===== src/rtl/regfile_arb_pkg.sv =====
// Shared widths, source encoding and slot record for the register-file write arbiter.
// Widths live here so every file of the arbiter agrees on them.
package regfile_arb_pkg;

    localparam int ADDR_W = 3;
    localparam int DATA_W = 32;

    localparam logic SRC_ID  = 1'b0;
    localparam logic SRC_ALU = 1'b1;

    typedef struct packed {
        logic              full;
        logic [ADDR_W-1:0] addr;
        logic [DATA_W-1:0] data;
    } slot_t;

endpackage


===== src/rtl/regfile_arb_slot.sv =====
// One-entry write buffer with valid/ready intake and a read-address compare.
// A grant and a reload may land on the same edge; the reload wins.
module regfile_arb_slot
    import regfile_arb_pkg::*;
(
    input  logic              clk,
    input  logic              rst,
    input  logic              valid_i,
    input  logic [ADDR_W-1:0] addr_i,
    input  logic [DATA_W-1:0] data_i,
    input  logic              grant_i,
    input  logic [ADDR_W-1:0] cmp_addr1_i,
    input  logic [ADDR_W-1:0] cmp_addr2_i,
    output logic              ready_o,
    output logic              load_o,
    output logic              full_o,
    output logic [ADDR_W-1:0] addr_o,
    output logic [DATA_W-1:0] data_o,
    output logic              match_o
);

    slot_t slot_q, slot_d;

    assign ready_o = ~slot_q.full | grant_i;
    assign load_o  = valid_i & ready_o;

    always_comb begin
        slot_d = slot_q;
        if (load_o) begin
            slot_d.full = 1'b1;
            slot_d.addr = addr_i;
            slot_d.data = data_i;
        end else if (grant_i) begin
            slot_d.full = 1'b0;
        end
    end

    always_ff @(posedge clk) begin
        if (rst) slot_q <= '0;
        else     slot_q <= slot_d;
    end

    assign full_o  = slot_q.full;
    assign addr_o  = slot_q.addr;
    assign data_o  = slot_q.data;
    assign match_o = slot_q.full &
                     ((slot_q.addr == cmp_addr1_i) |
                      (slot_q.addr == cmp_addr2_i));

endmodule


===== src/rtl/regfile_write_arbiter.sv =====
// Arbitrates ALU and ID writes onto the single register-file write port.
// Define REGFILE_ARB_HAZARD_EN to enable read-after-write hazard reporting.
module regfile_write_arbiter
    import regfile_arb_pkg::*;
(
    input  logic              clk,
    input  logic              rst,
    input  logic              alu_valid,
    output logic              alu_ready,
    input  logic [ADDR_W-1:0] alu_addr,
    input  logic [DATA_W-1:0] alu_data,
    input  logic              id_valid,
    output logic              id_ready,
    input  logic [ADDR_W-1:0] id_addr,
    input  logic [DATA_W-1:0] id_data,
    output logic [ADDR_W-1:0] write_addr,
    output logic [DATA_W-1:0] write_value_alu,
    output logic [DATA_W-1:0] write_value_id,
    output logic              write_data_sel,
    output logic              write_enable,
    input  logic [ADDR_W-1:0] read_addr1,
    input  logic [ADDR_W-1:0] read_addr2,
    output logic              hazard,
    output logic              busy
);

    logic              alu_grant, id_grant;
    logic              alu_load, id_load;
    logic              alu_full, id_full;
    logic              alu_match, id_match;
    logic [ADDR_W-1:0] alu_qaddr, id_qaddr;
    logic [DATA_W-1:0] alu_qdata, id_qdata;

    logic              older_q, older_d;
    logic              we_q, we_d;
    logic              sel_q, sel_d;
    logic [ADDR_W-1:0] waddr_q, waddr_d;
    logic [DATA_W-1:0] valu_q, valu_d;
    logic [DATA_W-1:0] vid_q, vid_d;

    regfile_arb_slot u_alu_slot (
        .clk         (clk),
        .rst         (rst),
        .valid_i     (alu_valid),
        .addr_i      (alu_addr),
        .data_i      (alu_data),
        .grant_i     (alu_grant),
        .cmp_addr1_i (read_addr1),
        .cmp_addr2_i (read_addr2),
        .ready_o     (alu_ready),
        .load_o      (alu_load),
        .full_o      (alu_full),
        .addr_o      (alu_qaddr),
        .data_o      (alu_qdata),
        .match_o     (alu_match)
    );

    regfile_arb_slot u_id_slot (
        .clk         (clk),
        .rst         (rst),
        .valid_i     (id_valid),
        .addr_i      (id_addr),
        .data_i      (id_data),
        .grant_i     (id_grant),
        .cmp_addr1_i (read_addr1),
        .cmp_addr2_i (read_addr2),
        .ready_o     (id_ready),
        .load_o      (id_load),
        .full_o      (id_full),
        .addr_o      (id_qaddr),
        .data_o      (id_qdata),
        .match_o     (id_match)
    );

    assign alu_grant = alu_full & (~id_full | (older_q == SRC_ALU));
    assign id_grant  = id_full & ~alu_grant;

    // Age follows whichever slot stays full while the other one loads.
    always_comb begin
        older_d = older_q;
        if (alu_load && id_load) begin
            older_d = SRC_ID;
        end else if (alu_load) begin
            older_d = (id_full & ~id_grant) ? SRC_ID : SRC_ALU;
        end else if (id_load) begin
            older_d = (alu_full & ~alu_grant) ? SRC_ALU : SRC_ID;
        end
    end

    always_comb begin
        we_d    = alu_grant | id_grant;
        sel_d   = sel_q;
        waddr_d = waddr_q;
        valu_d  = valu_q;
        vid_d   = vid_q;
        if (alu_grant) begin
            sel_d   = SRC_ALU;
            waddr_d = alu_qaddr;
            valu_d  = alu_qdata;
        end else if (id_grant) begin
            sel_d   = SRC_ID;
            waddr_d = id_qaddr;
            vid_d   = id_qdata;
        end
    end

    always_ff @(posedge clk) begin
        if (rst) begin
            older_q <= SRC_ID;
            we_q    <= 1'b0;
            sel_q   <= SRC_ID;
            waddr_q <= '0;
            valu_q  <= '0;
            vid_q   <= '0;
        end else begin
            older_q <= older_d;
            we_q    <= we_d;
            sel_q   <= sel_d;
            waddr_q <= waddr_d;
            valu_q  <= valu_d;
            vid_q   <= vid_d;
        end
    end

    assign write_enable    = we_q;
    assign write_addr      = waddr_q;
    assign write_data_sel  = sel_q;
    assign write_value_alu = valu_q;
    assign write_value_id  = vid_q;
    assign busy            = alu_full | id_full | we_q;

`ifdef REGFILE_ARB_HAZARD_EN
    // The write in flight is not yet visible to combinational reads.
    assign hazard = alu_match | id_match |
                    (we_q & ((waddr_q == read_addr1) |
                             (waddr_q == read_addr2)));
`else
    logic unused_match;
    assign unused_match = alu_match ^ id_match;
    assign hazard       = 1'b0;
`endif

endmodule


===== config.mk =====
export PLATFORM = asap7
export DESIGN_NAME = regfile_write_arbiter
export DESIGN_NICKNAME = d
export VERILOG_FILES = /design/src/rtl/regfile_arb_pkg.sv /design/src/rtl/regfile_arb_slot.sv /design/src/rtl/regfile_write_arbiter.sv
export SDC_FILE = /design/constraint.sdc
export NUM_CORES = 1
export LEC_CHECK = 0
export BUFFER_PORTS_ARGS = -buffer_cell BUFx3_ASAP7_75t_R
export CELL_PAD_IN_SITES_DETAIL_PLACEMENT = 0
export CELL_PAD_IN_SITES_GLOBAL_PLACEMENT = 2
export CORE_MARGIN = 1
export CORE_UTILIZATION = 36
export CORNER = TC
export DETAILED_ROUTE_END_ITERATION = 12
export GPL_TIMING_DRIVEN = 0
export HOLD_SLACK_MARGIN = 2.0
export PLACE_DENSITY = 0.88
export SLEW_MARGIN = 25
export SYNTH_ARGS = -nofsm -noshare
export SYNTH_HDL_FRONTEND = slang
export SYNTH_SLANG_ARGS = --single-unit
export TNS_END_PERCENT = 20

===== constraint.sdc =====
# times in ps, capacitances in fF
create_clock -name clk -period 290 [get_ports clk]
set_input_delay 0 -clock clk [delete_from_list [all_inputs] [get_ports clk]]
set_output_delay 0 -clock clk [all_outputs]
set_load 5 [all_outputs]

==> results.toml, run 1 <==
[clock_network]
cts_setup_buffers = 0
ctsLongestPathBuffers = 2
tritoncts = "built"
cts.sinks = 142
numCtsBuffers = 17
cts-root-buf = "BUFx4"
htree_levels = 4
path_clk_slew_ps = 15
insertion_delay_ps = 84

[yosys]
yosysWarnings = 1
ys_types = 24
synthTopCellsByArea = "DFFHQNx1 44%, AOI211x1 19%, OA211x2 17%"
ys_ff_latch = 142
syn-num-nets = 738
syn_inst = 658
synth_area_um2 = 93.4
ys_seq_area_share_pct = 44.3
synth_top_area_cell = "DFFHQNx1"
synth_top_area_share_pct = 44.3
avgSynthCellArea_um2 = 0.142

[finish]
layout_commonest_cell = "BUFx2"
drive_gt1_share_pct = 63.5
syn2layout_area_growth_pct = 46.3
layout_common_cells = "333 x BUFx2, 165 x BUFx3, 141 x DFFHQNx1, 139 x INVx1, 134 x OA211x2"
fin_util_pct = 53.5
layout.nets = 1192
antenna_cells = 0

[critical_path]
cp_slowest_cell = "DFFHQNx2"
r2r_start = "u_alu_slot.full_o"
critPathMaxFanout = 10
worst-path-buf-inv = 2
crit_top_cell = "BUFx3"
critPathTopFamily = "flip-flops"
cp-start-kind = "register"
critical_path_required_ps = 290
end_kind = "output port"
crit_chain = "BUFx3, AND2x2, NAND2x1, BUFx3"
worstSetupPathType = "reg2out"
crit_start = "u_alu_slot.full_o"
arrival_ps = 275
cpPeakStageDelay_ps = 73

[die]
fp.dieH_um = 18.1
start_util_pct = 36.6
row_count = 59
die_area_um2 = 328
ios = 153
core_area_um2 = 255
die_x_um = 18.1

[sta]
finalSetupViolCount = 0
skew_ps = 4.95
rsz0062_at_grt = "no"
fin_crit_sh_pct = 94.7
fin_crit_ps = 275
max_freq_mhz = 3640
hold_viol_final = 0
fin_tns_setup_ps = 0
slew_headroom_pct = 79.6
slew_viol_final = 0
whs_ps = 3.19
worstMarginPinSlew_ps = 65.3

[hold_path]
hold_start = "alu_valid"
min_path_type = "in2reg"

[global_routing]
grt_usage_pct = 8.31
grt_overflow = 0
grt_pass1_vias = 7206
grt_pass1_wl_um = 3530
grt_max_degree = 17

[route]
vias_per_cell = 6.20
drc = 0
ant_nets = 0
wire_per_inst_um = 1.84
drtIter0Drc = 126
routed_wl_um = 2290
vias = 7702
dr.pass1.iters = 6

[pwr]
p_per_area_nw_per_um2 = 11800
power_w = 0.00162
peakVddDrop_mv = 4.02
p_leak_nw = 121

[placement]
port_buffers = 144
place_congestion = 0.537
dp_hpwl_um = 1520

[flow_run]
drv_cap = 0

[outcome]
status = "finished clean"
## worst register-to-register path: stages, from the launching register on
cell,delay (ps)
DFFHQNx2,73
OR2x2,30
BUFx3,24
BUFx2,35
OA211x2,39
BUFx2,20
AOI211x1,13
BUFx2,22
## registers in the layout (all words and copies together) (netlist names), 3 cells and up
register,flops
u_alu_slot.data_o,32
u_alu_slot.addr_o,3
write_value_id,32
u_id_slot.addr_o,3
write_addr,3
u_id_slot.data_o,32
write_value_alu,32
## Yosys cell counts (all sizes together)
| cell | n |
|---|---|
| DFFHQN | 142 |
| INV | 141 |
| OA211 | 134 |
| AOI211 | 99 |
| BUF | 68 |
| OR2 | 32 |
| NOR2 | 10 |
| AO21 | 7 |
| AND3 | 4 |
| OA21 | 4 |
| AND2 | 3 |
| AO221 | 3 |
| NAND2 | 3 |
| NOR3 | 3 |
| AOI21 | 2 |
| OA31 | 1 |
| OR3 | 1 |
| TIELO | 1 |
## worst paths after layout
path	to	slack, ps	cells after the start
worst max-delay path	busy	15	4
worst min-delay path	u_alu_slot.full_o	3	7
worst max register to register	u_alu_slot.data_o[28]	21	7
worst min register to register	write_value_id[17]	58	1
## what timing repair did
| item | CTS | global route |
|---|---|---|
| hold endpoints to repair | 101 | 78 |
| hold buffers | 194 | 97 |
| setup endpoints to repair | 0 | 1 |
| gates resized for setup | 0 | 2 |
## where the power goes
part	internal, W	switching (W)	total (W)
clock	0.000391	0.000247	0.000638
combinational	0.000173	0.000152	0.000325
sequential	0.000630	0.0000255	0.000655
## stage by stage
stage                     setup slack [ps]  std cells  instance area [um2]
after CTS                             4.35       1146                  130
final                                 15.3       1243                  137
after detailed placement              52.1        920                  109
after floorplan                       71.2        658                 93.4
after global routing                  3.00       1243                  137
after global placement                52.6        920                  109
## routing by layer
metal | global-route usage (%) | wire, um | vias up
M5 | 2.10 | 65 | 0
M1 | - | - | 3180
M3 | 16.5 | 1120 | 328
M7 | 0 | 0 | -
M2 | 19.2 | 940 | 4111
M6 | 0 | 0 | 0
M4 | 2.70 | 165 | 83
## layout make-up
type	count	area, um2
Sequential cell	142	41.4
Fill cell	1300	119
Clock buffer	25	5.25
Multi-Input combinational cell	306	40.1
Inverter	141	6.21
Tap cell	118	3.44
Clock inverter	7	0.700
Buffer	68	5.70
Timing Repair Buffer	435	33.8
Tie cell	1	0.0437
## cell families (layout without fill, tap and decap cells)
family                 after synthesis  after routing  share of synthesized area, %
AO/OA/AOI/OAI                      250            250                          37.3
buffers and inverters              209            676                          12.7
flip-flops                         142            142                          44.3
AND/OR/NAND/NOR                     56             56                          5.54
other                                1              1                        0.0468
No activity file was read; power rests on OpenSTA's default activity.
==> inputs of run 2 (changes only) <==
- BUFFER_PORTS_ARGS: -buffer_cell BUFx3_ASAP7_75t_R -> -buffer_cell BUFx2_ASAP7_75t_R
- HOLD_SLACK_MARGIN: 2.0 -> default
- SLEW_MARGIN: 25 -> default
==> run 2 against run 1 <==
Effect of this change: final area down 1.1%; sequential share of layout area up 0.31 points; worst hold slack better by 1.4 ps; combinational power down 4%; critical endpoint unchanged; largest cell class unchanged; highest routed layer unchanged.
==> results.toml, run 2 (synthesized netlist as in run 1, its figures left out) <==
[finish]
drive_gt1_share_pct = 63.5
layout.nets = 1195
antenna_cells = 0
layout_commonest_cell = "BUFx2"
layout_common_cells = "476 x BUFx2, 142 x DFFHQNx1, 139 x INVx1, 134 x OA211x2, 99 x AOI211x1"
fillers = 1324
register_area_um2 = 41.4
syn2layout_area_growth_pct = 44.7
stdcell_count = 1246
multi_input_area_um2 = 40.1

[die]
core_area_um2 = 255
ios = 153
row_count = 59
die_x_um = 18.1
fp.dieH_um = 18.1
die_area_um2 = 328
start_util_pct = 36.6

[clock_network]
numCtsBuffers = 17
cts-root-buf = "BUFx4"
insertion_delay_ps = 84
htree_levels = 4
tritoncts = "built"
path_clk_slew_ps = 17
ctsLongestPathBuffers = 2
cts.sinks = 142

[sta]
slew_viol_final = 0
finalSetupViolCount = 0
fin_tns_setup_ps = 0
whs_ps = 4.54
max_freq_mhz = 3660
fin_crit_sh_pct = 94.1
hold_viol_final = 0
rsz0062_at_grt = "no"
worstMarginPinSlew_ps = 65.4
fin_crit_ps = 273
skew_ps = 5.36
slew_headroom_pct = 79.6

[route]
drtIter0Drc = 99
ant_nets = 0
wire_per_inst_um = 1.83
dr.pass1.iters = 4
drc = 0
routed_wl_um = 2280
vias_per_cell = 6.21
vias = 7737

[critical_path]
critical_path_required_ps = 290
cp-start-kind = "register"
end_kind = "output port"
arrival_ps = 273
worstSetupPathType = "reg2out"
critPathMaxFanout = 10

[flow_run]
drv_cap = 0

[placement]
place_congestion = 0.539
dp_cells = 920
port_buffers = 144
dp_hpwl_um = 1520

[global_routing]
grt_usage_pct = 8.21
grt_overflow = 0
grt_max_degree = 17
grt_pass1_wl_um = 3500
grt_pass1_vias = 7187

[pwr]
peakVddDrop_mv = 5.18
p_per_area_nw_per_um2 = 11500
p_leak_nw = 114

[hold_path]
min_path_type = "in2reg"

[outcome]
status = "finished clean"
[run 2: changes by cell type in the layout (fill, tap and decap cells not counted), moves of 2 or more]
| cell | before | now |
|---|---|---|
| BUFx10 | 20 | 16 |
| BUFx2 | 333 | 476 |
| BUFx3 | 165 | 24 |
| CKINVDCx5p33 | 0 | 2 |
| CKINVDCx6p67 | 0 | 3 |
| INVx3 | 2 | 4 |
[run 2: path summary, 6_finish.rpt]
path / slack (ps) / startpoint / end / cells after the start
setup / recovery: 17 / u_id_slot.full_o / busy / 4
hold / removal: 5 / rst / u_id_slot.addr_o[2] / 6
hold reg to reg: 58 / write_value_id[1] / write_value_id[1] / 1
setup reg to reg: 24 / u_alu_slot.full_o / u_alu_slot.data_o[30] / 7
[run 2: final cells by class]
| cell class | instances | share of cell area, % |
|---|---|---|
| Tie cell | 1 | 0.0324 |
| Clock buffer | 18 | 2.81 |
| Multi-Input combinational cell | 306 | 29.6 |
| Clock inverter | 14 | 1.89 |
| Sequential cell | 142 | 30.6 |
| Buffer | 68 | 4.22 |
| Inverter | 141 | 4.59 |
| Timing Repair Buffer | 438 | 23.7 |
| Tap cell | 118 | 2.55 |
[run 2: routing by layer]
| metal | GRT usage [%] | wire length, um |
|---|---|---|
| M2 | 19.0 | 939 |
| M3 | 16.4 | 1110 |
| M4 | 2.76 | 170 |
| M5 | 1.97 | 57 |
| M6 | 0 | 0 |
| M7 | 0 | 0 |
[run 2: worst max-delay path: stages (launching register included)]
cell      delay (ps)
DFFHQNx1          67
BUFx3             38
AND2x2            38
NAND2x1           16
BUFx2             29
[run 2: timing repair]
action,CTS,global route
gates resized for setup,0,1
endpoints found under the hold margin,100,78
hold buffers,193,98
setup endpoints to repair,0,1
setup buffers,0,3
[run 2: metrics by stage]
stage / worst slack (ps) / utilization, % / instance area (um2) / power (W)
floorplan: 71.2 / - / 93.4 / 0.000850
global placement: 53.6 / 42.0 / 107 / 0.000911
detailed placement: 51.6 / 42.0 / 107 / 0.000912
CTS: 1.16 / 50.0 / 128 / 0.00153
global route: 3.28 / 52.9 / 135 / 0.00159
finish: 17.0 / 52.9 / 135 / 0.00155
[run 2: where the power goes]
part	switching (W)	internal [W]	total (W)
combinational	0.000151	0.000161	0.000312
clock	0.000276	0.000307	0.000583
sequential	0.0000255	0.000628	0.000654
total	0.000453	0.00110	0.00155
==> inputs of run 3 (changes only) <==
- GPL_ROUTABILITY_DRIVEN: default -> 0
- clock period: 290 -> 256 ps (I/O delays scaled with it)
==> run 3 against run 2 <==
Effect of this change: critical path type is now reg2reg; sequential power up 13%; clock-buffer cell count is the same; setup slack got worse by 12 ps; cell count shrank 1.3%; clock power grew 13%; combinational power grew 12%; largest power group unchanged; register-to-register slack got worse by 19 ps; non-clock buffer count is 16 lower.
==> results.toml, run 3 (synthesized netlist as in run 1, its figures left out) <==
[route]
vias_per_cell = 6.23
routed_wl_um = 2260
wire_per_inst_um = 1.84
dr.pass1.iters = 4
ant_nets = 0
drtIter0Drc = 108
vias = 7661
drc = 0

[critical_path]
r2r_slack_ps = 5
end_kind = "register"
worstSetupPathType = "reg2reg"
worst-path-buf-inv = 4
cp_slowest_cell = "DFFHQNx1"
cp.depth = 7
arrival_ps = 320
crit_top_cell = "BUFx3"
crit_chain = "BUFx3, OR2x2, BUFx3, BUFx3, OA211x2, AOI211x1, BUFx2"
critical_path_required_ps = 326
critPathTopFamily = "buffers and inverters"
cp-start-kind = "register"
reg2reg_depth = 7
cpPeakStageDelay_ps = 56
critPathMaxFanout = 10

[finish]
layout.nets = 1179
drive_gt1_share_pct = 62.9
syn2layout_area_growth_pct = 43.9
fin_util_pct = 52.6
antenna_cells = 0
layout_common_cells = "447 x BUFx2, 142 x DFFHQNx1, 139 x INVx1, 134 x OA211x2, 99 x AOI211x1"
layout_commonest_cell = "BUFx2"
stdcell_count = 1230

[die]
start_util_pct = 36.6
die_area_um2 = 328
core_area_um2 = 255
die_x_um = 18.1
fp.dieH_um = 18.1
ios = 153
row_count = 59

[sta]
skew_ps = 5.46
slew_headroom_pct = 78.9
fin_crit_ps = 251
rsz0062_at_grt = "yes"
fin_crit_sh_pct = 97.9
worstMarginPinSlew_ps = 67.6
slew_viol_final = 0
max_freq_mhz = 3990
hold_viol_final = 0
worst_slack_ps = 5.32
finalSetupViolCount = 0

[placement]
post-place-ws_ps = 17.6
port_buffers = 144
dp_hpwl_um = 1520
dp_cells = 920

[clock_network]
cts.sinks = 142
numCtsBuffers = 17
insertion_delay_ps = 84
path_clk_slew_ps = 17
tritoncts = "built"
htree_levels = 4
cts-root-buf = "BUFx4"
ctsLongestPathBuffers = 2

[global_routing]
grt_overflow = 0
grt_pass1_wl_um = 3500
grt_usage_pct = 8.23
grt_max_degree = 17
grt_pass1_vias = 7196

[pwr]
p_switching_w = 0.000509
p_per_area_nw_per_um2 = 13000
peakVddDrop_mv = 5.86
p_clk_share_pct = 37.6
pwr-share-seq_pct = 42.4
p_leak_nw = 113
swShare_pct = 29.1
pwr-share-comb_pct = 20.0
intPower_w = 0.00124

[hold_path]
min_path_type = "in2reg"
whs_path_depth = 6

[flow_run]
drv_cap = 0

[outcome]
status = "finished clean"
[run 3: changes by cell type in the layout (fill, tap and decap cells not counted), sizes merged]
| cell | before | now |
|---|---|---|
| BUF | 524 | 508 |
[run 3: worst reg2reg max path, delay by kind of cell (launching register included)]
| family | cells | stage delay [ps] |
|---|---|---|
| compound gates | 2 | 51 |
| flops | 1 | 56 |
| buf+inv | 4 | 105 |
| simple gates | 1 | 24 |
[run 3: final timing paths]
kind                              from               endpoint
hold reg to reg   u_alu_slot.data_o[3]   u_alu_slot.data_o[3]
setup / recovery     u_alu_slot.full_o  u_alu_slot.data_o[10]
hold / removal                     rst    u_id_slot.addr_o[0]
setup reg to reg     u_alu_slot.full_o  u_alu_slot.data_o[10]
[run 3: power groups by stage]
stage          registers, W  clock network, W  logic, W
2_1_floorplan      0.000757                 0  0.000205
3_3_place_gp       0.000762                 0  0.000270
3_5_place_dp       0.000762                 0  0.000271
4_1_cts            0.000741          0.000662  0.000326
5_1_grt            0.000742          0.000683  0.000367
6_report           0.000740          0.000658  0.000350
[run 3: cell type report]
cell class | instances | area (um2)
clock buffer | 18 | 3.81
tie | 1 | 0.0437
timing repair buffer | 422 | 31.0
sequential | 142 | 41.4
inverter | 141 | 6.21
buffer | 68 | 5.89
fill | 1312 | 121
tap | 118 | 3.44
multi-input combinational | 306 | 40.1
clock inverter | 14 | 2.55
[run 3: timing repair]
item,4_1_cts,5_1_grt
resized for setup,2,19
setup buffers,2,0
pin swaps,0,9
hold buffers,192,84
setup endpoints to repair,1,44
endpoints found under the hold margin,101,79
[run 3: stage by stage]
step / power, W / hold slack [ps] / setup TNS, ps / instance area [um2]
after floorplan: 0.000962 / 7.32 / 0 / 93.4
after global placement: 0.00103 / 28.6 / 0 / 107
after detailed placement: 0.00103 / 28.5 / 0 / 107
after CTS: 0.00173 / -48.7 / 0 / 128
after global routing: 0.00179 / 1.75 / -40.4 / 134
final: 0.00175 / 3.13 / 0 / 134
[run 3: per-layer routing]
layer,up-vias,wire length [um],global-route usage (%)
M7,-,0,0
M6,0,0,0
M5,0,59,1.98
M4,79,165,2.75
M3,366,1100,16.4
M2,4062,934,19.0
M1,3154,-,-
